This run uses the ASAP7 PDK with modified .lib files. The gates' delay, capacitance and power values were changed, so the results differ from those of the original ASAP7. The other PDK files (.lef, .gds, wire RC) are unchanged.

$ cat src/rtl/fp_div_if.sv
// Issue-side valid/ready bundle for the iterative floating-point divider.
interface fp_div_if #(
  parameter int unsigned exp_width  = 8,
  parameter int unsigned frac_width = 23
);
  localparam int unsigned word_w = exp_width + frac_width + 1;

  logic              in_valid;
  logic              in_ready;
  logic [word_w-1:0] op1;
  logic [word_w-1:0] op2;
  logic [1:0]        round_mode;
  logic              out_valid;
  logic              out_ready;
  logic [word_w-1:0] result;
  logic [4:0]        exception;

  modport master (
    output in_valid, op1, op2, round_mode, out_ready,
    input  in_ready, out_valid, result, exception
  );

  modport slave (
    input  in_valid, op1, op2, round_mode, out_ready,
    output in_ready, out_valid, result, exception
  );
endinterface

$ cat src/rtl/fp_iter_div.sv
// Multi-cycle IEEE-754 divider: one restoring quotient bit per cycle, then round.
// Special operands resolve without iterating; denormals are treated as zero.
module fp_iter_div #(
  parameter int unsigned exp_width  = 8,
  parameter int unsigned frac_width = 23
) (
  input logic     clk,
  input logic     rst,
  fp_div_if.slave bus
);
  localparam int unsigned word_w  = exp_width + frac_width + 1;
  localparam int unsigned man_w   = frac_width + 1;
  localparam int unsigned rem_w   = frac_width + 2;
  localparam int unsigned iter_n  = frac_width + 4;
  localparam int unsigned cnt_w   = $clog2(iter_n + 1);
  localparam int unsigned se_w    = exp_width + 2;
  localparam int unsigned frw     = frac_width + 1;
  localparam int unsigned bias    = (1 << (exp_width - 1)) - 1;
  localparam int unsigned exp_max = (1 << exp_width) - 1;

  localparam int unsigned fp_invalid   = 4;
  localparam int unsigned fp_divbyzero = 3;
  localparam int unsigned fp_overflow  = 2;
  localparam int unsigned fp_underflow = 1;
  localparam int unsigned fp_inexact   = 0;

  typedef enum logic [1:0] {IDLE, DIV, ROUND, DONE} state_t;

  state_t             state_q, state_d;
  logic               sign_q, sign_d;
  logic [exp_width-1:0] e1_q, e1_d, e2_q, e2_d;
  logic [1:0]         mode_q, mode_d;
  logic [man_w-1:0]   dvs_q, dvs_d;
  logic [rem_w-1:0]   rem_q, rem_d;
  logic [iter_n-1:0]  quo_q, quo_d;
  logic [cnt_w-1:0]   cnt_q, cnt_d;
  logic [word_w-1:0]  result_q, result_d;
  logic [4:0]         exc_q, exc_d;
  logic               out_valid_q, out_valid_d;
  logic               in_ready;

  // Operand fields and classification
  logic                  s1, s2, sq;
  logic [exp_width-1:0]  x1, x2;
  logic [frac_width-1:0] f1, f2;
  logic nan1, nan2, inf1, inf2, zero1, zero2;

  assign {s1, x1, f1} = bus.op1;
  assign {s2, x2, f2} = bus.op2;
  assign sq    = s1 ^ s2;
  assign nan1  = (&x1) && (|f1);
  assign nan2  = (&x2) && (|f2);
  assign inf1  = (&x1) && !(|f1);
  assign inf2  = (&x2) && !(|f2);
  assign zero1 = (x1 == '0);
  assign zero2 = (x2 == '0);

  logic              spec_hit;
  logic [word_w-1:0] spec_res;
  logic [4:0]        spec_exc;

  always_comb begin
    spec_hit = 1'b1;
    spec_res = '0;
    spec_exc = '0;
    if (nan1) begin
      spec_res = bus.op1;
    end else if (nan2) begin
      spec_res = bus.op2;
    end else if ((zero1 && zero2) || (inf1 && inf2)) begin
      spec_res = {1'b1, {exp_width{1'b1}}, 1'b1, {(frac_width-1){1'b0}}};
      spec_exc[fp_invalid] = 1'b1;
    end else if (inf1) begin
      spec_res = {sq, {exp_width{1'b1}}, {frac_width{1'b0}}};
    end else if (zero2) begin
      spec_res = {sq, {exp_width{1'b1}}, {frac_width{1'b0}}};
      spec_exc[fp_divbyzero] = 1'b1;
    end else if (inf2 || zero1) begin
      spec_res = {sq, {(word_w-1){1'b0}}};
    end else begin
      spec_hit = 1'b0;
    end
  end

  // Restoring division step
  logic [rem_w-1:0] trial, rem_sel;
  logic             ge;
  assign trial   = rem_q - {1'b0, dvs_q};
  assign ge      = rem_q >= {1'b0, dvs_q};
  assign rem_sel = ge ? trial : rem_q;

  // Normalize, round and compute the biased exponent
  logic                  adj, guard, rnd, sticky, inc, ovf, unf;
  logic [iter_n-2:0]     qn;
  logic [frac_width-1:0] frac_t;
  logic [frac_width:0]   frac_r;
  logic [se_w-1:0]       e_raw;

  assign adj    = ~quo_q[iter_n-1];
  assign qn     = adj ? {quo_q[iter_n-3:0], 1'b0} : quo_q[iter_n-2:0];
  assign frac_t = qn[iter_n-2:3];
  assign guard  = qn[2];
  assign rnd    = qn[1];
  assign sticky = qn[0] | (|rem_q);

  always_comb begin
    inc = 1'b0;
    case (mode_q)
      2'd0: inc = guard & (rnd | sticky | frac_t[0]);
      2'd1: inc = 1'b0;
      2'd2: inc = sign_q & (guard | rnd | sticky);
      2'd3: inc = ~sign_q & (guard | rnd | sticky);
    endcase
  end

  assign frac_r = {1'b0, frac_t} + frw'(inc);
  assign e_raw  = se_w'(e1_q) - se_w'(e2_q) + se_w'(bias) - se_w'(adj) + se_w'(frac_r[frac_width]);
  assign ovf    = $signed(e_raw) >= $signed(se_w'(exp_max));
  assign unf    = $signed(e_raw) < $signed(se_w'(1));

  assign in_ready      = (state_q == IDLE) && !rst;
  assign bus.in_ready  = in_ready;
  assign bus.out_valid = out_valid_q;
  assign bus.result    = result_q;
  assign bus.exception = exc_q;

  // Next-state and datapath control
  always_comb begin
    state_d     = state_q;
    sign_d      = sign_q;
    e1_d        = e1_q;
    e2_d        = e2_q;
    mode_d      = mode_q;
    dvs_d       = dvs_q;
    rem_d       = rem_q;
    quo_d       = quo_q;
    cnt_d       = cnt_q;
    result_d    = result_q;
    exc_d       = exc_q;
    out_valid_d = out_valid_q;
    case (state_q)
      IDLE: begin
        if (bus.in_valid && in_ready) begin
          mode_d = bus.round_mode;
          sign_d = sq;
          e1_d   = x1;
          e2_d   = x2;
          dvs_d  = {1'b1, f2};
          rem_d  = {2'b01, f1};
          quo_d  = '0;
          cnt_d  = '0;
          if (spec_hit) begin
            result_d = spec_res;
            exc_d    = spec_exc;
            state_d  = DONE;
          end else begin
            state_d = DIV;
          end
        end
      end
      DIV: begin
        quo_d = {quo_q[iter_n-2:0], ge};
        rem_d = rem_sel << 1;
        cnt_d = cnt_q + cnt_w'(1);
        if (cnt_q == cnt_w'(iter_n - 1)) state_d = ROUND;
      end
      ROUND: begin
        exc_d = '0;
        if (ovf) begin
          result_d = {sign_q, {exp_width{1'b1}}, {frac_width{1'b0}}};
          exc_d[fp_overflow] = 1'b1;
          exc_d[fp_inexact]  = 1'b1;
        end else if (unf) begin
          result_d = {sign_q, {(word_w-1){1'b0}}};
          exc_d[fp_underflow] = 1'b1;
          exc_d[fp_inexact]   = 1'b1;
        end else begin
          result_d = {sign_q, e_raw[exp_width-1:0], frac_r[frac_width-1:0]};
          exc_d[fp_inexact] = guard | rnd | sticky;
        end
        out_valid_d = 1'b1;
        state_d     = DONE;
      end
      DONE: begin
        // Special results enter here with out_valid still low; it rises on the next edge.
        if (out_valid_q && bus.out_ready) begin
          out_valid_d = 1'b0;
          state_d     = IDLE;
        end else begin
          out_valid_d = 1'b1;
        end
      end
      default: state_d = IDLE;
    endcase
  end

  always_ff @(posedge clk) begin
    if (rst) state_q <= IDLE;
    else     state_q <= state_d;
  end

  always_ff @(posedge clk) begin
    if (rst) begin
      sign_q      <= 1'b0;
      e1_q        <= '0;
      e2_q        <= '0;
      mode_q      <= '0;
      dvs_q       <= '0;
      rem_q       <= '0;
      quo_q       <= '0;
      cnt_q       <= '0;
      result_q    <= '0;
      exc_q       <= '0;
      out_valid_q <= 1'b0;
    end else begin
      sign_q      <= sign_d;
      e1_q        <= e1_d;
      e2_q        <= e2_d;
      mode_q      <= mode_d;
      dvs_q       <= dvs_d;
      rem_q       <= rem_d;
      quo_q       <= quo_d;
      cnt_q       <= cnt_d;
      result_q    <= result_d;
      exc_q       <= exc_d;
      out_valid_q <= out_valid_d;
    end
  end
endmodule

$ cat src/flat_wrapper.sv
// flat-port wrapper written by rule: the top's interface ports become plain ports
module fp_iter_div_flat 
#(
  parameter int unsigned exp_width  = 8,
  parameter int unsigned frac_width = 23
)
  (clk, rst, bus_in_valid, bus_op1, bus_op2, bus_round_mode, bus_out_ready, bus_in_ready, bus_out_valid, bus_result, bus_exception);
  fp_div_if #(.exp_width(exp_width), .frac_width(frac_width)) bus_i ();
  input logic clk;
  input logic rst;
  input wire logic [$bits(bus_i.in_valid)-1:0] bus_in_valid;
  input wire logic [$bits(bus_i.op1)-1:0] bus_op1;
  input wire logic [$bits(bus_i.op2)-1:0] bus_op2;
  input wire logic [$bits(bus_i.round_mode)-1:0] bus_round_mode;
  input wire logic [$bits(bus_i.out_ready)-1:0] bus_out_ready;
  output wire logic [$bits(bus_i.in_ready)-1:0] bus_in_ready;
  output wire logic [$bits(bus_i.out_valid)-1:0] bus_out_valid;
  output wire logic [$bits(bus_i.result)-1:0] bus_result;
  output wire logic [$bits(bus_i.exception)-1:0] bus_exception;
  assign bus_i.in_valid = bus_in_valid;
  assign bus_i.op1 = bus_op1;
  assign bus_i.op2 = bus_op2;
  assign bus_i.round_mode = bus_round_mode;
  assign bus_i.out_ready = bus_out_ready;
  assign bus_in_ready = bus_i.in_ready;
  assign bus_out_valid = bus_i.out_valid;
  assign bus_result = bus_i.result;
  assign bus_exception = bus_i.exception;
  fp_iter_div #(.exp_width(exp_width), .frac_width(frac_width)) u_core (.clk(clk), .rst(rst), .bus(bus_i));
endmodule
$ cat config.mk
export PLATFORM = asap7
export DESIGN_NAME = fp_iter_div_flat
export DESIGN_NICKNAME = d
export VERILOG_FILES = /design/src/rtl/fp_div_if.sv /design/src/rtl/fp_iter_div.sv /design/src/flat_wrapper.sv
export SDC_FILE = /design/constraint.sdc
export NUM_CORES = 1
export LEC_CHECK = 0
export BC_NLDM_LIB_FILES = /design/modified/asap7sc7p5t_AO_RVT_FF_nldm_211120.lib /design/modified/asap7sc7p5t_INVBUF_RVT_FF_nldm_220122.lib /design/modified/asap7sc7p5t_OA_RVT_FF_nldm_211120.lib /design/modified/asap7sc7p5t_SIMPLE_RVT_FF_nldm_211120.lib /design/modified/asap7sc7p5t_SEQ_RVT_FF_nldm_220123.lib
export BUFFER_PORTS_ARGS = -buffer_cell BUFx3_ASAP7_75t_R
export CAP_MARGIN = 20
export CORE_ASPECT_RATIO = 1.2
export CORE_MARGIN = 2
export CORE_UTILIZATION = 57
export CORNER = BC
export CTS_CLUSTER_DIAMETER = 50
export DETAILED_ROUTE_END_ITERATION = 10
export PLACE_DENSITY = 0.79
export RECOVER_POWER = 50
export SLEW_MARGIN = 30
export SYNTH_ARGS = -nofsm -noshare
export SYNTH_HDL_FRONTEND = slang
export SYNTH_SLANG_ARGS = --single-unit
$ cat constraint.sdc
# times in ps, capacitances in fF
create_clock -name clk -period 1245 [get_ports clk]
set_input_delay 0 -clock clk [delete_from_list [all_inputs] [get_ports clk]]
set_output_delay 0 -clock clk [all_outputs]
set_load 1 [all_outputs]
$ cat asap7_excerpts/config.mk
# From asap7/config.mk (excerpt)
# The design's config.mk overrides what is set with ?=.
export DONT_USE_CELLS          = *x1p*_ASAP7* *xp*_ASAP7*
export DONT_USE_CELLS          += SDF* ICG*
export IO_PLACER_H             ?= M4
export IO_PLACER_V             ?= M5
export MIN_ROUTING_LAYER       ?= M2
export MIN_CLK_ROUTING_LAYER   ?= M4
export MAX_ROUTING_LAYER       ?= M7
$ cat asap7_excerpts/tech.lef
# From asap7/lef/asap7_tech_1x_201209.lef (excerpt)
LAYER M1
  TYPE ROUTING ;
  DIRECTION VERTICAL ;
  PITCH 0.036 ;
  WIDTH 0.018 ;
END M1
LAYER M2
  TYPE ROUTING ;
  DIRECTION HORIZONTAL ;
  WIDTH 0.018 ;
  PITCH 0.045 0.036 ;
END M2
LAYER M3
  TYPE ROUTING ;
  DIRECTION VERTICAL ;
  PITCH 0.036 ;
  WIDTH 0.018 ;
END M3
LAYER M4
  TYPE ROUTING ;
  DIRECTION HORIZONTAL ;
  PITCH 0.048 ;
  WIDTH 0.024 ;
END M4
LAYER M5
  TYPE ROUTING ;
  DIRECTION VERTICAL ;
  PITCH 0.048 ;
  WIDTH 0.024 ;
END M5
LAYER M6
  TYPE ROUTING ;
  DIRECTION HORIZONTAL ;
  PITCH 0.064 ;
  WIDTH 0.032 ;
END M6
LAYER M7
  TYPE ROUTING ;
  DIRECTION VERTICAL ;
  PITCH 0.064 ;
  WIDTH 0.032 ;
  TYPE ROUTING ;
  DIRECTION VERTICAL ;
END M7
# From asap7/lef/asap7sc7p5t_28_R_1x_220121a.lef (excerpt)
SITE asap7sc7p5t
  CLASS CORE ;
  SIZE 0.054 BY 0.270 ;
END asap7sc7p5t
$ cat asap7_excerpts/setRC.tcl
# From asap7/setRC.tcl (excerpt)
# Resistance in kohm and capacitance in fF, per um of wire. Final timing uses extracted values instead.
set_layer_rc -layer M2 -resistance 4.62311E-02 -capacitance 1.84542E-01
set_layer_rc -layer M3 -resistance 3.63251E-02 -capacitance 1.53955E-01
set_layer_rc -layer M4 -resistance 2.03083E-02 -capacitance 1.89434E-01
set_layer_rc -layer M5 -resistance 1.93005E-02 -capacitance 1.71593E-01
set_layer_rc -layer M6 -resistance 1.18619E-02 -capacitance 1.76146E-01
set_layer_rc -layer M7 -resistance 1.25311E-02 -capacitance 1.47030E-01
set_wire_rc -signal -resistance 3.23151E-02 -capacitance 1.73323E-01
set_wire_rc -clock -resistance 5.13971E-02 -capacitance 1.44549E-01
$ cat asap7_excerpts/modified/cells.lib
/* modified .lib: these are not the original PDK's values */
/* Excerpt of the modified library that the flow read. Cells: for some kinds of gate, the type with
   the most total area after synthesis of run 1. It also covers part of the worst setup path after
   layout of run 1. Delay tables are given for some arcs of that path, cut to the rows and columns
   near its slews and loads. Where several tables fit an arc's edges, the slowest sets its delay;
   tables that set no delay on this path are left out. The other tables are samples, cut to their
   first index points. Units and nominal conditions, the same in each file, are given once.
   Everything else is left out. */
/* /design/modified/asap7sc7p5t_AO_RVT_FF_nldm_211120.lib (modified) */
library (asap7sc7p5t_AO_RVT_FF_nldm_211120) {
  delay_model : table_lookup;
  capacitive_load_unit (1,ff);
  leakage_power_unit : "1pW";
  time_unit : "1ps";
  voltage_unit : "1V";
  nom_voltage : 0.77;
  lu_table_template (delay_template_7x7_x1) {
    variable_1 : input_net_transition;
    variable_2 : total_output_net_capacitance;
  }
  power_lut_template (power_template_7x7_x1) {
    variable_1 : input_transition_time;
    variable_2 : total_output_net_capacitance;
  }
  cell (AO21x1_ASAP7_75t_R) {
    area : 0.08748;
    leakage_power () {
      value : 54.9501;
    }
    pin (Y) {
      direction : output;
      function : "(A1 * A2) + (B)";
      internal_power () {
        related_pin : "B";
        when : "(!A1 * !A2)";
        rise_power (power_template_7x7_x1) {
          index_1 ("5, 10, 20");
          index_2 ("0.72, 1.44");
          values ( \
            "0.120826, 0.12651", \
            "0.115025, 0.119702", \
            "0.111628, 0.115867" \
          );
        }
      }
    }
    pin (A1) {
      direction : input;
      capacitance : 0.539407;
    }
    pin (A2) {
      direction : input;
      capacitance : 0.551731;
    }
    pin (B) {
      direction : input;
      capacitance : 0.551983;
    }
  }
  cell (AO221x1_ASAP7_75t_R) {
    area : 0.1458;
    pin (Y) {
      direction : output;
      function : "(A1 * A2) + (B1 * B2) + (C)";
      timing () {
        related_pin : "A1";
        timing_sense : positive_unate;
        timing_type : combinational;
        when : "(A2 * !B1 * !B2 * !C)";
        cell_rise (delay_template_7x7_x1) {
          index_1 ("40, 80, 160");
          index_2 ("0.72, 1.44");
          values ( \
            "32.3402, 35.1905", \
            "40.1546, 43.0187", \
            "50.8756, 53.9638" \
          );
        }
      }
    }
    pin (A1) {
      direction : input;
      capacitance : 0.456226;
    }
    pin (A2) {
      direction : input;
      capacitance : 0.426484;
    }
    pin (B1) {
      direction : input;
      capacitance : 0.496278;
    }
    pin (B2) {
      direction : input;
      capacitance : 0.4677;
    }
    pin (C) {
      direction : input;
      capacitance : 0.464938;
    }
  }
}
/* /design/modified/asap7sc7p5t_INVBUF_RVT_FF_nldm_220122.lib (modified) */
library (asap7sc7p5t_INVBUF_RVT_FF_nldm_211120) {
  lu_table_template (delay_template_7x7_x1) {
    variable_1 : input_net_transition;
    variable_2 : total_output_net_capacitance;
  }
  cell (BUFx2_ASAP7_75t_R) {
    area : 0.0729;
    leakage_power () {
      value : 60.885;
    }
    pin (Y) {
      direction : output;
      function : "A";
      timing () {
        related_pin : "A";
        timing_sense : positive_unate;
        timing_type : combinational;
        cell_rise (delay_template_7x7_x1) {
          index_1 ("10, 20");
          index_2 ("1.44, 2.88");
          values ( \
            "26.45, 30.6947", \
            "31.4782, 35.6964" \
          );
        }
      }
    }
    pin (A) {
      direction : input;
      capacitance : 0.721303;
    }
  }
  cell (INVx1_ASAP7_75t_R) {
    area : 0.04374;
    leakage_power () {
      value : 23.1575;
    }
    pin (Y) {
      direction : output;
      function : "!A";
      timing () {
        related_pin : "A";
        timing_sense : negative_unate;
        timing_type : combinational;
        cell_rise (delay_template_7x7_x1) {
          index_1 ("10, 20, 40");
          index_2 ("0.72, 1.44, 2.88, 5.76");
          values ( \
            "12.0358, 15.9658, 22.9105, 36.7418", \
            "15.8091, 21.0294, 29.2552, 43.0938", \
            "21.0803, 28.0029, 39.0221, 55.7077" \
          );
        }
      }
    }
    pin (A) {
      direction : input;
      capacitance : 0.793111;
    }
  }
}
/* /design/modified/asap7sc7p5t_OA_RVT_FF_nldm_211120.lib (modified) */
library (asap7sc7p5t_OA_RVT_FF_nldm_211120) {
  lu_table_template (delay_template_7x7_x1) {
    variable_1 : input_net_transition;
    variable_2 : total_output_net_capacitance;
  }
  power_lut_template (power_template_7x7_x1) {
    variable_1 : input_transition_time;
    variable_2 : total_output_net_capacitance;
  }
  cell (OA211x2_ASAP7_75t_R) {
    area : 0.11664;
    leakage_power () {
      value : 118.66;
    }
    pin (Y) {
      direction : output;
      function : "(A1 * B * C) + (A2 * B * C)";
      timing () {
        related_pin : "B";
        timing_sense : positive_unate;
        timing_type : combinational;
        when : "(A1 * !A2 * C)";
        cell_rise (delay_template_7x7_x1) {
          index_1 ("10, 20, 40");
          index_2 ("1.44, 2.88");
          values ( \
            "24.1554, 27.4591", \
            "26.6108, 29.9151", \
            "30.4526, 33.785" \
          );
        }
      }
      internal_power () {
        related_pin : "C";
        when : "(!A1 * A2 * B)";
        rise_power (power_template_7x7_x1) {
          index_1 ("5, 10");
          index_2 ("1.44, 2.88, 5.76");
          values ( \
            "0.261221, 0.26805, 0.27856", \
            "0.258798, 0.265396, 0.275997" \
          );
        }
      }
    }
    pin (A1) {
      direction : input;
      capacitance : 0.557401;
    }
    pin (A2) {
      direction : input;
      capacitance : 0.587532;
    }
    pin (B) {
      direction : input;
      capacitance : 0.450128;
    }
    pin (C) {
      direction : input;
      capacitance : 0.460679;
    }
  }
}
/* /design/modified/asap7sc7p5t_SIMPLE_RVT_FF_nldm_211120.lib (modified) */
library (asap7sc7p5t_SIMPLE_RVT_FF_nldm_250407) {
  lu_table_template (delay_template_7x7) {
    variable_1 : input_net_transition;
    variable_2 : total_output_net_capacitance;
  }
  cell (AND2x2_ASAP7_75t_R) {
    area : 0.08748;
    cell_leakage_power : 79.5089;
    leakage_power () {
      value : 79.5089;
    }
    pin (Y) {
      direction : output;
      function : "(A * B)";
    }
    pin (A) {
      direction : input;
      capacitance : 0.520285;
    }
    pin (B) {
      direction : input;
      capacitance : 0.53085;
    }
  }
  cell (AND3x1_ASAP7_75t_R) {
    area : 0.08748;
    pin (Y) {
      direction : output;
      function : "(A * B * C)";
      timing () {
        related_pin : "A";
        timing_sense : positive_unate;
        timing_type : combinational;
        cell_rise (delay_template_7x7) {
          index_1 ("10, 20");
          index_2 ("0.72, 1.44");
          values ( \
            "18.6977, 21.4965", \
            "21.4343, 24.2478" \
          );
        }
      }
    }
    pin (A) {
      direction : input;
      capacitance : 0.601056;
    }
    pin (B) {
      direction : input;
      capacitance : 0.563451;
    }
    pin (C) {
      direction : input;
      capacitance : 0.593784;
    }
  }
  cell (FAx1_ASAP7_75t_R) {
    area : 0.20412;
    cell_leakage_power : 205.056;
    leakage_power () {
      value : 205.056;
    }
    pin (CON) {
      direction : output;
      function : "(!A * !B) + (!A * !CI) + (!B * !CI)";
      timing () {
        related_pin : "CI";
        timing_sense : negative_unate;
        timing_type : combinational;
        when : "(!A * B)";
        cell_rise (delay_template_7x7) {
          index_1 ("40, 80");
          index_2 ("0.72, 1.44, 2.88");
          values ( \
            "26.7236, 32.2104, 41.5919", \
            "34.625, 41.8207, 53.9629" \
          );
        }
      }
    }
    pin (SN) {
      direction : output;
      function : "(A * B * !CI) + (A * !B * CI) + (!A * B * CI) + (!A * !B * !CI)";
    }
    pin (A) {
      direction : input;
      capacitance : 2.28847;
    }
    pin (B) {
      direction : input;
      capacitance : 2.51102;
    }
    pin (CI) {
      direction : input;
      capacitance : 1.84944;
    }
  }
  cell (NAND2x1_ASAP7_75t_R) {
    area : 0.08748;
    cell_leakage_power : 46.7346;
    leakage_power () {
      value : 46.7346;
    }
    pin (Y) {
      direction : output;
      function : "(!A) + (!B)";
      timing () {
        related_pin : "B";
        timing_sense : negative_unate;
        timing_type : combinational;
        cell_rise (delay_template_7x7) {
          index_1 ("10, 20, 40, 80");
          index_2 ("0.72, 1.44, 2.88");
          values ( \
            "15.2956, 19.4361, 27.2248", \
            "19.6906, 25.1664, 33.839", \
            "26.1262, 33.3004, 44.6858", \
            "35.7692, 45.2156, 60.141" \
          );
        }
      }
    }
    pin (A) {
      direction : input;
      capacitance : 1.35951;
    }
    pin (B) {
      direction : input;
      capacitance : 1.36149;
    }
  }
  cell (NOR2x1_ASAP7_75t_R) {
    area : 0.08748;
    cell_leakage_power : 38.5332;
    leakage_power () {
      value : 38.5332;
    }
    pin (Y) {
      direction : output;
      function : "(!A * !B)";
      timing () {
        related_pin : "A";
        timing_sense : negative_unate;
        timing_type : combinational;
        cell_rise (delay_template_7x7) {
          index_1 ("5, 10, 20");
          index_2 ("0.72, 1.44, 2.88");
          values ( \
            "13.3856, 17.1124, 24.4015", \
            "15.79, 19.6357, 26.9613", \
            "18.8876, 23.4727, 31.6126" \
          );
        }
      }
    }
    pin (A) {
      direction : input;
      capacitance : 0.958707;
    }
    pin (B) {
      direction : input;
      capacitance : 0.971687;
    }
  }
  cell (OR3x1_ASAP7_75t_R) {
    area : 0.08748;
    cell_leakage_power : 58.2454;
    leakage_power () {
      value : 58.2454;
    }
    pin (Y) {
      direction : output;
      function : "(A) + (B) + (C)";
      timing () {
        related_pin : "A";
        timing_sense : positive_unate;
        timing_type : combinational;
        cell_rise (delay_template_7x7) {
          index_1 ("5, 10, 20");
          index_2 ("0.72, 1.44");
          values ( \
            "12.5818, 15.2033", \
            "14.3542, 16.979", \
            "16.7751, 19.4378" \
          );
        }
      }
    }
    pin (A) {
      direction : input;
      capacitance : 0.601399;
    }
    pin (B) {
      direction : input;
      capacitance : 0.564132;
    }
    pin (C) {
      direction : input;
      capacitance : 0.594567;
    }
  }
  cell (XNOR2x2_ASAP7_75t_R) {
    area : 0.16038;
    cell_leakage_power : 118.861;
    leakage_power () {
      value : 118.861;
    }
    pin (Y) {
      direction : output;
      function : "(A * B) + (!A * !B)";
      timing () {
        related_pin : "A";
        timing_sense : non_unate;
        timing_type : combinational;
        cell_rise (delay_template_7x7) {
          index_1 ("5, 10");
          index_2 ("1.44, 2.88");
          values ( \
            "38.775, 43.015", \
            "40.9356, 45.1857" \
          );
        }
      }
    }
    pin (A) {
      direction : input;
      capacitance : 1.17964;
    }
    pin (B) {
      direction : input;
      capacitance : 1.10563;
    }
  }
}
/* /design/modified/asap7sc7p5t_SEQ_RVT_FF_nldm_220123.lib (modified) */
library (asap7sc7p5t_SEQ_RVT_FF_nldm_220123) {
  lu_table_template (delay_template_7x7) {
    variable_1 : input_net_transition;
    variable_2 : total_output_net_capacitance;
  }
  power_lut_template (passive_power_template_7x1) {
    variable_1 : input_transition_time;
  }
  cell (DFFHQNx1_ASAP7_75t_R) {
    area : 0.2916;
    leakage_power () {
      value : 100.968;
    }
    pin (QN) {
      direction : output;
      function : "IQN";
      timing () {
        related_pin : "CLK";
        timing_sense : non_unate;
        timing_type : rising_edge;
        cell_rise (delay_template_7x7) {
          index_1 ("20, 40");
          index_2 ("1.44, 2.88, 5.76");
          values ( \
            "78.7398, 89.141, 106.557", \
            "85.8295, 96.2271, 113.641" \
          );
        }
      }
    }
    pin (CLK) {
      direction : input;
      capacitance : 0.605532;
      internal_power () {
        when : "(!D * !QN)";
        fall_power (passive_power_template_7x1) {
          index_1 ("5, 10, 20");
          values ( \
            "0.905123, 0.897817, 0.891314" \
          );
        }
      }
    }
    pin (D) {
      direction : input;
      capacitance : 0.720766;
    }
    ff (IQN,IQNN) {
      clocked_on : "CLK";
      next_state : "!D";
    }
  }
}
The following results are with the modified .lib, not the original.
* Yosys cells after proc, flatten, opt, wreduce, memory -nomap -nowiden
Cells that the tools add are included.
Word-level totals: bits in registers 140, bits in latches 0, RAM bits 0, ROM bits 0, input port bits 70, output and inout bits 39, logic and storage cells 121, memories 0
Cells by class: add/subtract/negate cells 7, multipliers 0, div/mod/pow operators 0, magnitude comparators 3, equal/unequal tests 11, shift-type cells 0, muxes and demuxes 47, bitwise logic cells 11, reduce and logical (&&, ||, !) cells 30
Operator list (count):
- 32-bit two-way mux | 8
- 32-bit one-hot mux with 2 select lines | 1
- 31-bit two-way mux | 2
- 27-bit one-hot mux with 2 select lines | 1
- 25-bit one-hot mux with 2 select lines | 1
- 23-bit OR reduction | 2
- 27-bit two-way mux | 1
- 26-bit two-way mux | 1
- 25-bit by 24-bit >= comparator with 1-bit output | 1
- 25-bit two-way mux | 1
- 25-bit OR reduction | 1
- 23-bit by 1-bit adder with 24-bit output | 1
- 24-bit two-way mux | 1
- 24-bit subtractor | 1
- 5-bit one-hot mux with 2 select lines | 2
- 8-bit logical NOT | 2
- 1-bit two-way mux | 16
- 8-bit AND reduction | 2
- 5-bit two-way mux | 3
- 2-bit two-way mux | 6
- 10-bit by 1-bit adder with 10-bit output | 1
- 10-bit by 7-bit adder with 10-bit output (second input constant) | 1
- 10-bit by 9-bit >= comparator with 1-bit output (second input constant) | 1
- 10-bit by 2-bit < comparator with 1-bit output (second input constant) | 1
- 22 further kinds | 51

* Depth between registers and ports, before layout
Gate-level depths: netlist of run 1.
depth in word-level cells 13, gate-level depth with buffers 22, gate-level depth less buffers 21

* Worst setup path before layout of run 1
No wires, ideal clock.
path type reg-to-reg, start register u_core.e2_q[0], end register u_core.result_q[27], in the netlist u_core.bus.result[27], setup time 22.0 ps, arrival time 742.2 ps, required time 1223.0 ps, setup slack 480.8 ps, stages on the path, launching flop included 23, path buffers 1, clock period less this slack 764.2 ps, path through DFFHQNx1 INVx1 NAND2x1 FAx1 FAx1 INVx1 FAx1 INVx1 FAx1 INVx1 FAx1 FAx1 INVx1 FAx1 OR5x1 OR5x1 INVx1 OA21x2 OR2x2 BUFx2 AO21x1 AO221x1 INVx1
Between the ends: cells in the longest elaborated chain, start to end 8, elaborated cells between the ends (all ways) 9, those cells by class add/sub (4); order compare (2); mux (3)
Ends and longest elaborated chain:
- start, declared | line fp_iter_div.sv:31 | logic [exp_width-1:0] e1_q, e1_d, e2_q, e2_d;
- start signal, assigned | line fp_iter_div.sv:206 | e2_q <= '0;
- start signal, assigned | line fp_iter_div.sv:218 | e2_q <= e2_d;
- 8-bit by 8-bit subtractor with 9-bit output * | line fp_iter_div.sv:117 | assign e_raw = se_w'(e1_q) - se_w'(e2_q) + se_w'(bias) - se_w'(adj) + se_w'(frac_r[frac_width]);
- 10-bit by 7-bit adder with 10-bit output * | line fp_iter_div.sv:117
- 10-bit by 1-bit subtractor with 10-bit output * | line fp_iter_div.sv:117
- 10-bit by 1-bit adder with 10-bit output * | line fp_iter_div.sv:117
- 10-bit by 2-bit < comparator with 1-bit output | line fp_iter_div.sv:119 | assign unf = $signed(e_raw) < $signed(se_w'(1));
- 31-bit two-way mux | line fp_iter_div.sv:173 | end else if (unf) begin
- 31-bit two-way mux * | line fp_iter_div.sv:169 | if (ovf) begin
- 32-bit one-hot mux with 2 select lines * | line fp_iter_div.sv:141 | case (state_q)
- end signal, assigned | line fp_iter_div.sv:224 | result_q <= result_d;
- end, declared | line fp_iter_div.sv:37 | logic [word_w-1:0] result_q, result_d;
Mark *: on every way between the ends. The rest lies on a longest branch, timed or not. A chain may end at the register's enable or synchronous reset.

* Worst setup path in the final report of run 1
start register u_core.e2_q[0], end register u_core.result_q[8], in the netlist u_core.bus.result[8]
Same word-level chain as after synthesis.

* Use of the excerpt's cells after synthesis of run 1
Instances and area:
- DFFHQNx1 | count 140, total area 40.824 um2
- AO21x1 | count 92, total area 8.048 um2
- OA211x2 | count 67, total area 7.815 um2
- AND2x2 | count 85, total area 7.436 um2
- XNOR2x2 | count 45, total area 7.217 um2
- INVx1 | count 122, total area 5.336 um2
- BUFx2 | count 70, total area 5.103 um2
- AO221x1 | count 27, total area 3.937 um2
- NAND2x1 | count 38, total area 3.324 um2
- OR3x1 | count 36, total area 3.149 um2
- AND3x1 | count 35, total area 3.062 um2
- FAx1 | count 11, total area 2.245 um2
- NOR2x1 | count 18, total area 1.575 um2
- types not in the excerpt (30) | count 322, total area 39.410 um2
- all cells | count 1108, total area 138.481 um2

* Worst setup path after layout of run 1, arc by arc
With extracted wires. A load is pins plus wire; the timer also models wire resistance, so a delay can differ from the table's value at that load.
Start of the path: path type reg-to-reg, clock arrival at the launching flip-flop 135.4 ps
Arcs:
- DFFHQNx1 | timing arc CLK -> QN, edges rise -> rise, wire delay to the input 0.0 ps, input transition 25.8 ps, load 2.06 fF, cell delay 85.2 ps, arrival at the output 220.7 ps
- INVx1 | timing arc A -> Y, edges rise -> fall, wire delay to the input 0.1 ps, input transition 40.5 ps, load 2.32 fF, cell delay 30.0 ps, arrival at the output 250.8 ps
- NAND2x1 | timing arc B -> Y, edges fall -> rise, wire delay to the input 0.2 ps, input transition 38.3 ps, load 2.40 fF, cell delay 39.9 ps, arrival at the output 290.8 ps
- FAx1 | timing arc CI -> CON, edges rise -> fall, wire delay to the input 0.4 ps, input transition 59.9 ps, load 2.02 fF, cell delay 34.5 ps, arrival at the output 325.8 ps
- FAx1 | timing arc CI -> CON, edges fall -> rise, wire delay to the input 0.1 ps, input transition 44.8 ps, load 1.06 fF, cell delay 30.3 ps, arrival at the output 356.2 ps
- INVx1 | timing arc A -> Y, edges rise -> fall, wire delay to the input 0.1 ps, input transition 45.1 ps, load 2.97 fF, cell delay 35.5 ps, arrival at the output 391.9 ps
- FAx1 | timing arc CI -> CON, edges fall -> rise, wire delay to the input 0.6 ps, input transition 45.7 ps, load 1.38 fF, cell delay 33.1 ps, arrival at the output 425.5 ps
- INVx1 | timing arc A -> Y, edges rise -> fall, wire delay to the input 0.2 ps, input transition 49.8 ps, load 2.64 fF, cell delay 34.3 ps, arrival at the output 460.0 ps
- FAx1 | timing arc CI -> CON, edges fall -> rise, wire delay to the input 0.5 ps, input transition 44.4 ps, load 1.88 fF, cell delay 36.2 ps, arrival at the output 496.7 ps
- INVx1 | timing arc A -> Y, edges rise -> fall, wire delay to the input 0.3 ps, input transition 56.3 ps, load 2.18 fF, cell delay 32.2 ps, arrival at the output 529.2 ps
- FAx1 | timing arc CI -> CON, edges fall -> rise, wire delay to the input 0.2 ps, input transition 42.2 ps, load 2.11 fF, cell delay 37.1 ps, arrival at the output 566.5 ps
- FAx1 | timing arc CI -> CON, edges rise -> fall, wire delay to the input 0.2 ps, input transition 55.9 ps, load 0.92 fF, cell delay 26.2 ps, arrival at the output 592.9 ps
- INVx1 | timing arc A -> Y, edges fall -> rise, wire delay to the input 0.1 ps, input transition 34.1 ps, load 1.93 fF, cell delay 29.3 ps, arrival at the output 622.3 ps
- FAx1 | timing arc CI -> SN, edges rise -> fall, wire delay to the input 0.1 ps, input transition 36.7 ps, load 4.73 fF, cell delay 99.2 ps, arrival at the output 721.6 ps
- NAND2x1 | timing arc A -> Y, edges fall -> rise, wire delay to the input 0.4 ps, input transition 112.6 ps, load 0.61 fF, cell delay 50.4 ps, arrival at the output 772.4 ps
- AO21x1 | timing arc A2 -> Y, edges rise -> rise, wire delay to the input 0.0 ps, input transition 50.4 ps, load 1.15 fF, cell delay 23.1 ps, arrival at the output 795.5 ps
- AND3x1 | timing arc A -> Y, edges rise -> rise, wire delay to the input 0.1 ps, input transition 12.1 ps, load 1.25 fF, cell delay 21.3 ps, arrival at the output 816.9 ps
- AND3x1 | timing arc B -> Y, edges rise -> rise, wire delay to the input 0.1 ps, input transition 13.7 ps, load 14.86 fF, cell delay 59.1 ps, arrival at the output 876.1 ps
- AO221x1 | timing arc A1 -> Y, edges rise -> rise, wire delay to the input 6.7 ps, input transition 106.9 ps, load 0.97 fF, cell delay 44.7 ps, arrival at the output 927.6 ps
- BUFx2 | timing arc A -> Y, edges rise -> rise, wire delay to the input 0.1 ps, input transition 14.5 ps, load 0.64 fF, cell delay 26.4 ps, arrival at the output 954.0 ps
- OA211x2 | timing arc B -> Y, edges rise -> rise, wire delay to the input 0.1 ps, input transition 10.1 ps, load 0.85 fF, cell delay 22.8 ps, arrival at the output 976.9 ps
End of the path: arrival time 976.9 ps, required time 1366.0 ps, setup slack 389.1 ps

The following results are with the modified .lib, not the original.
==> key figures, run 1 <==
Routing
  – DR vias: around 14,000
  – First-pass DRT Iterations: 5
  – Initial drt markers: ~340
  – Wire length on M2: ~1200 microns
  – M4 WL: slightly below 700 microns
  – Routed WL: 4379 microns
  – M3 routed wirelength: between 2000 and 2500 microns
  – Avg WL per Cell: 2.627 microns
  – Post-DRT Antenna Nets: 0
  – Vias per inst: slightly above 8
  – Residual DRC: 0

Critical path
  – Setup crit end kind: register
  – CP bufs+invs: 6
  – Reg2Reg Depth: 20
  – CP top delay family: adder cells
  – WP data required: 1366 ps
  – Reg2Reg Setup Slack: ~390 ps
  – Slowest cell on the critical path: FAx1
  – FF-to-FF End: u_core.bus.result[8]
  – Worst-path cell chain: INVx1 > NAND2x1 > FAx1 > FAx1 > INVx1 > FAx1 > INVx1 > FAx1 > INVx1 > FAx1 > FAx1 > INVx1 > FAx1 > NAND2x1 > AO21x1 > AND3x1 > AND3x1 > AO221x1 > BUFx2 > OA211x2
  – Arr. time, crit path: slightly below 1000 ps
  – Crit start category: register
  – Reg2reg start: u_core.e2_q[0]
  – CP Class: register to register
  – Crit-path max FO: 23
  – Worst path most repeated cell: FAx1
  – CP peak stage delay: roughly 99 ps

STA
  – Measured slew at the worst slew-check pin: about 350 ps
  – RSZ-0062 raised after global routing: false
  – Rel. slew slack: -0.1089
  – Final hold viol count: 0
  – Max-slew violations: 28
  – Final setup viols: 0
  – Layout Skew: slightly below 8 ps
  – Final min period: roughly 860 ps
  – Setup_tns: 0 ps
  – Tcrit/Tclk final: 0.6875
  – F_max: 1168 MHz

Clocking
  – Worst-Skew Late Latency: about 140 ps
  – Root Driver: BUFx4
  – CTS max path bufs: 2
  – Worst-path clk slew: 26 ps
  – CTS Buf Count: 17
  – Number of setup buffers added after CTS: 0
  – Clock sinks: 140
  – CTS H-Tree Depth: 4
  – TritonCTS clock tree: done

Synthesis
  – FFs w/ async S/R, synth: 0
  – Total nets after synthesis: ~1,200
  – Register area share after synthesis: 0.2948
  – Synth Instances: ~1,100
  – Post-synth cell types: 43
  – Main flop type after synthesis: DFFHQNx1
  – Mapped cell area: around 140 sq um
  – Post-synthesis register bit count: between 100 and 150
  – Synth warnings: 1
  – Mean Syn Cell Area: around 0.12 sq um

Run status
  – Status: finished with violations
  – Failing checks: max-slew violations

Pwr
  – PwrDens: 6917 nW/um^2
  – VDD IR max: 2.547 mV
  – Leakage: ~0.094 uW

GRT
  – Maximum number of pins on one net before global-route repair: between 50 and 60
  – First-pass GRT wire length: about 6000 microns
  – Routing usage on M4: 0.04101
  – Total gr overflow: 0
  – Gr busiest metal: M3
  – Vias in the first global route: between 10,000 and 15,000
  – Global Route M3 Usage: 0.2571
  – M2 GRT Util: 0.2548
  – Total GRT Usage: 0.1221

Placement
  – Post-DP HPWL: 2537 microns
  – GP Congestion: between 0.5 and 0.6
  – PortBufs: around 110

Floorplanning
  – I/O pins: 109
  – Row Count: 62
  – Initial core utilization: 0.5847
  – Die Footprint: 384.1 sq um
  – Core ar.: roughly 240 sq um
  – Die height: 21.07 microns
  – Die width: about 18 microns

Cells and area
  – # diodes: 0
  – Final-layout fill cell count: 1,046
  – Commonest non-fill, non-tap cells in the layout: 398 x BUFx2, 140 x DFFHQNx1, 121 x INVx1
  – Commonest non-fill, non-tap cell in the layout: BUFx2
  – Area added between synthesis and finish: 29.27%
  – Final core utilization: 0.7558
  – Proportion of layout cells with a drive suffix above 1: 0.5392
  – Nets: ~1,600

Min path
  – Worst Min Path Start: bus_out_ready
  – Hold Path End: u_core.bus.out_valid
  – Min-delay worst type: primary input to register
  – Cells on Worst Hold Path: 7

Run
  – Max Cap Violations: 0
[area by class of cell]
class | instances | area (sq um) | share of cell area
clock buffer | 29 | 5.555 | 0.03103
multi-input combinational | 771 | 86.72 | 0.4844
tap | 124 | 3.616 | 0.02020
timing repair buffer | 477 | 36.65 | 0.2048
clock inverter | 2 | 0.1604 | 0.0008959
sequential | 140 | 40.82 | 0.2281
inverter | 124 | 5.482 | 0.03062
[tightest hold or removal path: stages]
cell     delay [ps]
BUFx2            18
BUFx2            24
BUFx3            23
BUFx2            25
INVx1            11
OR4x1            33
OA211x2          30
[per-stage QoR]
| step | area, sq um | hold slack (ps) | std cells | power [uW] | setup slack [ps] |
|---|---|---|---|---|---|
| 2_1_floorplan | 138.5 | 0.04438 | 1108 | 882.6 | 480.8 |
| 3_3_place_gp | 146.6 | 22.20 | 1272 | 949.1 | 453.0 |
| 3_5_place_dp | 148.0 | 21.82 | 1280 | 959.2 | 444.2 |
| 4_1_cts | 172.9 | -75.19 | 1574 | 1208 | 420.0 |
| 5_1_grt | 179.0 | -0.5321 | 1667 | 1261 | 368.0 |
| 6_report | 179.0 | 2.409 | 1667 | 1238 | 389.1 |
[power by group]
part / switching (uW) / total (uW) / leakage, uW / internal (uW)
combinational: 307 / 682 / 0.0752 / 375
clock: 80.0 / 216 / 0.00372 / 136
sequential: 50.7 / 340 / 0.0152 / 290
[what timing repair did]
item / CTS / global route
gates resized for setup: 0 / 0
hold endpoints to repair: 106 / 74
endpoints found under the setup margin: 0 / 0
hold buffers: 263 / 91
[how the worst max path moves through the flow]
stage                          start                     to  cells past startpoint
finish                u_core.e2_q[0]   u_core.bus.result[8]                     20
detailed placement  u_core.quo_q[26]   u_core.bus.result[9]                     20
global placement    u_core.quo_q[26]  u_core.bus.result[10]                     19
floorplan             u_core.e2_q[0]  u_core.bus.result[27]                     22
global route          u_core.e2_q[0]   u_core.bus.result[8]                     20
CTS                 u_core.quo_q[26]   u_core.bus.result[8]                     21
[synthesized netlist by cell type, types with 4 or more instances]
library cell  number  area [sq um]
AND2x2            85         7.436
AND3x1            35         3.062
AND4x1            20         2.041
AND5x1            10         1.166
AO21x1            92         8.048
AO221x1           27         3.937
AO32x1            30         3.499
AOI211x1           4        0.6998
AOI21x1           14         1.633
AOI22x1            4        0.5832
BUFx2             70         5.103
DFFHQNx1         140         40.82
FAx1              11         2.245
INVx1            122         5.336
MAJx2             10         1.312
NAND2x1           38         3.324
NOR2x1            18         1.575
OA211x2           67         7.815
OA21x2            70         7.144
OA22x2             4        0.5832
OAI21x1           27         3.149
OAI22x1           29         4.228
OR2x2             13         1.137
OR3x1             36         3.149
OR4x1             20         2.041
OR5x1             15         1.750
XNOR2x1           10         1.750
XNOR2x2           45         7.217
XOR2x2            19         3.047
[cells by family (layout without fill, tap and decap cells)]
| group | count (synthesis) | after routing | synth area share |
|---|---|---|---|
| AOI/OAI and AO/OA | 378 | 378 | 0.3122 |
| adders and majority gates | 21 | 21 | 0.02569 |
| and+or+nand+nor | 298 | 298 | 0.2016 |
| xor gates and xnor gates | 74 | 74 | 0.08676 |
| DFF | 140 | 140 | 0.2948 |
| buffers and inverters | 197 | 632 | 0.07896 |
[metal layers]
layer / up-vias / share of wire
M7: - / 0
M2: 7018 / 0.28
M4: 246 / 0.16
M5: 6 / 0.058
M6: 0 / 0.0011
M3: 1441 / 0.51
M1: 4804 / -
[sequential cells by signal (all words and copies together) (netlist names)]
signal and cells:
u_core.mode_q 2, u_core.bus.result 32, u_core.dvs_q 24, u_core.rem_q 25, u_core.cnt_q 5, u_core.sign_q 1, u_core.e2_q 8, u_core.state_q 2
u_core.quo_q 27, u_core.e1_q 8, u_core.bus.out_valid 1, u_core.bus.exception 5
Power figures use the tool's default switching activity.
==> run 2, diff against run 1 <==
Settings changed: ABC_AREA from default to 1.
Clock period 1245 ps to 810 ps, I/O delays scaled along.
The following results are with the modified .lib, not the original.
==> key figures, run 2 <==
Run status
  – Status: complete, no violations

Synthesis
  – Total nets after synthesis: around 1,300
  – Top-area cell type share of the netlist area: 0.2868
  – FFs w/ async S/R, synth: 0
  – Synth Instances: 1,252
  – Biggest area consumer among synthesized cells: DFFHQNx1
  – Mean Syn Cell Area: 0.1137 sq um
  – Count leader, synth: INVx1
  – Post-synthesis register bit count: 140
  – Main flop type after synthesis: DFFHQNx1
  – Synth warnings: 1
  – Register area share after synthesis: 0.2868
  – Post-synth cell types: between 40 and 50
  – Commonest cells post-synth: 214 x INVx1, 190 x AO21x1, 140 x DFFHQNx1
  – Mapped cell area: about 140 sq um
  – Main area contributors after synthesis: DFFHQNx1 29%, AO21x1 12%, AOI21x1 7.9%

Cells and area
  – Proportion of layout cells with a drive suffix above 1: 0.4622
  – Max reg flops: 32
  – Post-route cell area: between 150 and 200 sq um
  – # diodes: 0
  – Nets: between 1,500 and 2,000
  – Area added between synthesis and finish: 30.43%
  – Commonest non-fill, non-tap cell in the layout: BUFx2
  – Commonest non-fill, non-tap cells in the layout: 430 x BUFx2, 211 x INVx1, 190 x AO21x1

Routing
  – Initial drt markers: around 290
  – Residual DRC: 0
  – DR vias: approximately 14,000
  – Avg WL per Cell: about 2.5 microns
  – Post-DRT Antenna Nets: 0
  – Routed WL: 4595 microns
  – First-pass DRT Iterations: 4
  – Vias per inst: about 7.7

STA
  – Rel. slew slack: 0.1163
  – Measured slew at the worst slew-check pin: between 200 and 300 ps
  – Layout Skew: about 9.3 ps
  – Max-slew violations: 0
  – Final hold viol count: 0
  – Tcrit/Tclk final: 0.9957
  – Final min period: ~800 ps
  – WHS: ~1.9 ps
  – F_max: around 1200 MHz
  – Final setup viols: 0

Floorplanning
  – Die Footprint: 392.6 sq um
  – Row Count: 63
  – Initial core utilization: 0.5825
  – I/O pins: around 110
  – Core ar.: between 200 and 250 sq um
  – Die height: around 21 microns
  – Die width: approximately 18 microns

Clocking
  – CTS Buf Count: 17
  – CTS max path bufs: 2
  – Root Driver: BUFx4
  – Worst-path clk slew: 30 ps
  – Clock sinks: 140
  – Worst-Skew Late Latency: between 100 and 150 ps
  – TritonCTS clock tree: done
  – CTS H-Tree Depth: 4

Critical path
  – Reg2Reg Depth: 26
  – CP Class: register to register
  – CP startpoint: u_core.quo_q[26]
  – Reg2Reg Setup Slack: roughly 3.5 ps
  – CP peak stage delay: around 100 ps
  – Crit start category: register
  – Setup crit end: u_core.bus.result[4]
  – Crit-path max FO: 15
  – WP data required: slightly above 900 ps
  – Slowest cell on the critical path: DFFHQNx2
  – Worst path most repeated cell: AND2x2
  – Setup crit end kind: register
  – Reg2reg start: u_core.quo_q[26]
  – Arr. time, crit path: ~920 ps
  – FF-to-FF End: u_core.bus.result[4]

GRT
  – First-pass GRT wire length: about 6200 microns
  – Vias in the first global route: 12,105
  – Total gr overflow: 0
  – Total GRT Usage: 0.1196
  – Maximum number of pins on one net before global-route repair: just under 70

Pwr
  – VDD IR max: just over 3 mV
  – Tot Pwr: roughly 1200 uW
  – Leakage: about 0.094 uW
  – PwrDens: 6542 nW/um^2

Placement
  – PortBufs: approximately 110
  – Post-DP HPWL: approximately 2500 microns
  – GP Congestion: 0.5752
  – Placed Area: around 150 sq um

Run
  – Max Cap Violations: 0

Min path
  – Min-delay worst type: primary input to register
-- run 2: cell types whose count changed after synthesis, moves of 24 or more --
cell,delta
AO21x1,+98
OR3x1,-32
NOR2x1,+27
OAI22x1,-27
AO221x1,-25
AND3x1,+24
AND2x2,+33
OA211x2,-64
AOI21x1,+83
INVx1,+92
-- run 2: worst max-delay path, delay by kind of cell, from the launching register on --
kind            cells  cell delay [ps]
xor+xnor            1               30
flops               1              105
buf+inv             5              143
fa+ha+maj           1               43
simple gates       14              353
compound gates      5              103
-- run 2: final cells by class --
class | count | area, sq um
Fill cell | 992 | 58.68
Multi-Input combinational cell | 824 | 86.43
Tap cell | 126 | 3.674
Sequential cell | 140 | 40.84
Clock inverter | 11 | 1.035
Inverter | 221 | 9.914
Clock buffer | 21 | 4.082
Timing Repair Buffer | 516 | 39.67
-- run 2: layer usage --
metal,global-route usage,wire (microns)
M3,0.2633,2348
M6,0,1
M7,0,6
M5,0.04211,325
M2,0.2422,1297
M4,0.02993,615
-- run 2: report_power, final --
| part | internal, uW | leakage (uW) | switching (uW) |
|---|---|---|---|
| Clock | 171 | 0.00327 | 140 |
| Combinational | 257 | 0.0753 | 253 |
| Sequential | 366 | 0.0153 | 27.1 |
-- run 2: cells by family after synthesis --
kind of cell | after synthesis | synth area share
buf+inv | 288 | 0.1059
compound gates | 466 | 0.3486
flops | 140 | 0.2868
simple gates | 305 | 0.1961
fa+ha+maj | 14 | 0.01854
xor+xnor | 39 | 0.04405
-- run 2: timing repair --
item	in CTS	in global routing
resized for setup	0	4
hold buffers	293	95
hold endpoints to repair	108	44
setup buffers	0	4
endpoints found under the setup margin	0	13
-- run 2: worst min-delay path by stage --
stage | from | to | slack, ps | cells past startpoint
2_1_floorplan | bus_round_mode[1] | u_core.mode_q[1] | -3 | 1
3_3_place_gp | bus_round_mode[1] | u_core.mode_q[1] | 20 | 2
3_5_place_dp | bus_round_mode[0] | u_core.mode_q[0] | 20 | 2
4_1_cts | bus_op1[2] | u_core.rem_q[2] | -96 | 4
5_1_grt | bus_op1[0] | u_core.rem_q[0] | -0.5 | 7
6_report | bus_op2[22] | u_core.bus.result[22] | 2 | 8
-- run 2: metrics by stage --
step / setup TNS, ps / std cells / util / worst slack, ps
floorplan: 0 / 1252 / - / 5.048
global placement: 0 / 1429 / 0.6188 / 49.72
detailed placement: 0 / 1431 / 0.6201 / 41.23
CTS: 0 / 1756 / 0.7284 / 19.01
global route: -48.76 / 1859 / 0.7598 / -9.830
finish: 0 / 1859 / 0.7598 / 3.459
==> run 3, diff against run 2 <==
Settings changed: CELL_PAD_IN_SITES_DETAIL_PLACEMENT from default to 0, CELL_PAD_IN_SITES_GLOBAL_PLACEMENT from default to 2, CORE_UTILIZATION 57 to 38, PLACE_DENSITY 0.79 to default, PLACE_DENSITY_LB_ADDON from default to 0.1.
The following results are with the modified .lib, not the original.
==> key figures, run 3 (same netlist as run 2, synthesis figures left out) <==
Floorplanning
  – Row Count: just under 80
  – Die height: 25.20 microns
  – Initial core utilization: 0.3889
  – I/O pins: between 100 and 150
  – Die width: 21.67 microns
  – Die Footprint: about 550 sq um
  – Core ar.: 366.0 sq um

Cells and area
  – Nets: between 1,500 and 2,000
  – Multi-input logic area: just under 90 sq um
  – Commonest non-fill, non-tap cells in the layout: 454 x BUFx2, 213 x INVx1, 190 x AO21x1
  – Proportion of layout cells with a drive suffix above 1: 0.4681
  – Commonest non-fill, non-tap cell in the layout: BUFx2
  – Area added between synthesis and finish: 32.07%
  – Final-layout fill cell count: ~2,100
  – Finished Layout Cells: approximately 1,900
  – # diodes: 0
  – Reg area: about 40 sq um
  – Max reg flops: 32

Critical path
  – Crit start category: register
  – CP startpoint: u_core.quo_q[26]
  – CP peak stage delay: ~110 ps
  – CP bufs+invs: 5
  – Worst path most repeated cell: AOI21x1
  – Arr. time, crit path: a little under 900 ps
  – WP data required: ~930 ps
  – Slowest cell on the critical path: DFFHQNx2
  – Reg2reg start: u_core.quo_q[26]
  – Worst-path cell chain: BUFx3 > AND2x2 > NOR2x1 > AO31x2 > AOI21x1 > AND4x1 > AND4x1 > AND2x2 > AND3x1 > NAND2x1 > FAx1 > INVx2 > AND2x4 > AND3x4 > AND3x4 > AO21x2 > XOR2x1 > INVx1 > AOI21x1 > AND2x6 > INVx8 > OR3x1 > AOI21x1 > BUFx2
  – Crit-path max FO: 15
  – Setup crit end kind: register
  – CP Class: register to register
  – CP top delay family: simple AND/OR/NAND/NOR gates

Pwr
  – Sequential power share: 0.325
  – PwrDens: between 6000 and 7000 nW/um^2
  – Switching share of power: 0.3288
  – Internal Power: 806.8 uW
  – Clock group share of total power: 0.259
  – Leakage: 0.09423 uW
  – Sw power: 395.2 uW
  – VDD IR max: 2.298 mV
  – Comb pwr share: 0.416

Clocking
  – Root Driver: BUFx4
  – CTS max path bufs: 2
  – Clock sinks: 140
  – TritonCTS clock tree: done
  – Worst-path clk slew: between 20 and 30 ps
  – Worst-Skew Late Latency: roughly 140 ps
  – CTS Buf Count: 17
  – CTS H-Tree Depth: 4

STA
  – Final hold viol count: 0
  – Final min period: between 700 and 800 ps
  – F_max: approximately 1300 MHz
  – Tcrit/Tclk final: 0.9570
  – Final setup viols: 0
  – Setup_tns: 0 ps
  – Measured slew at the worst slew-check pin: between 200 and 300 ps
  – RSZ-0062 raised after global routing: false
  – Rel. slew slack: 0.1123
  – Layout Skew: approximately 7.5 ps
  – Max-slew violations: 0

Routing
  – Vias per inst: ~6.7
  – Residual DRC: 0
  – Initial drt markers: approximately 200
  – Routed WL: 4272 microns
  – Avg WL per Cell: 2.237 microns
  – Post-DRT Antenna Nets: 0
  – DR vias: roughly 13,000
  – First-pass DRT Iterations: 4

Run status
  – Status: complete, no violations

Placement
  – GP Congestion: approximately 0.57
  – Placed Cells incl. Taps: between 1,000 and 1,500
  – Post-DP HPWL: approximately 2900 microns
  – PortBufs: 108

Min path
  – Min-delay worst type: primary input to register
  – Worst Min Path Start: bus_op1[22]

GRT
  – Vias in the first global route: between 10,000 and 15,000
  – Total GRT Usage: 0.08955
  – First-pass GRT wire length: ~6300 microns
  – Total gr overflow: 0
  – Maximum number of pins on one net before global-route repair: 68

Run
  – Max Cap Violations: 0
run 3: cell count changes in the layout (fill, tap and decap cells not counted):
cell / delta
BUFx4f: +1
BUFx6f: -1
INVx2: -2
INVx5: -3
INVx4: +1
INVx3: +1
INVx6: -2
BUFx2: +24
BUFx8: +3
BUFx12f: -2
INVx1: +2
BUFx10: +1
run 3: timing repair:
action	in CTS	in global routing
setup endpoints to repair	0	10
hold buffers	299	113
gates resized for setup	0	3
endpoints found under the hold margin	107	67
setup buffers	0	2
run 3: per-layer routing:
metal	up-vias	part of all wire	global-route usage	wire [microns]
M6	0	0	0	0
M3	528	0.51	0.1910	2199
M7	-	0	0	0
M1	5167	-	-	-
M4	122	0.055	0.02008	237
M2	6976	0.39	0.1935	1662
M5	4	0.040	0.02822	172
run 3: final cells by class:
cell class	instances	share of cell area
clock inverters	8	0.003490
clock buffers	24	0.02451
repair buffers	539	0.2185
well taps	154	0.02389
flip-flops and latches	140	0.2172
inverters	221	0.05259
multi-input cells	824	0.4598
run 3: worst paths after layout:
check | endpoint | slack (ps) | cells past startpoint
setup / recovery | u_core.bus.result[0] | 35 | 24
hold / removal | u_core.bus.result[22] | 3 | 8
setup reg to reg | u_core.bus.result[0] | 35 | 24
hold reg to reg | u_core.bus.result[26] | 75 | 2
run 3: power by group through the flow:
stage	registers (uW)	logic, uW	clock network [uW]
6_report	391	500	311
2_1_floorplan	400	386	0
3_5_place_dp	404	446	0
4_1_cts	391	487	316
5_1_grt	393	523	325
3_3_place_gp	404	446	0
run 3: tightest hold or removal path, stage by stage:
cell and delay [ps]:
BUFx2 20, BUFx3 24, BUFx2 25, INVx1 17, BUFx2 35, AO21x1 16, OA21x2 18, AOI21x1 9
run 3: per-stage QoR:
step                        util  area [sq um]  power, uW  hold slack (ps)  setup slack, ps
after floorplan                -         142.3      785.5           -2.610            5.048
after global placement    0.4157         152.1      850.4            20.55            35.69
after detailed placement  0.4165         152.4      850.0            20.47            28.76
after CTS                 0.4904         179.5       1194           -99.31            11.87
after global routing      0.5136         188.0       1240            1.163            6.830
final                     0.5136         188.0       1202            2.983            34.83
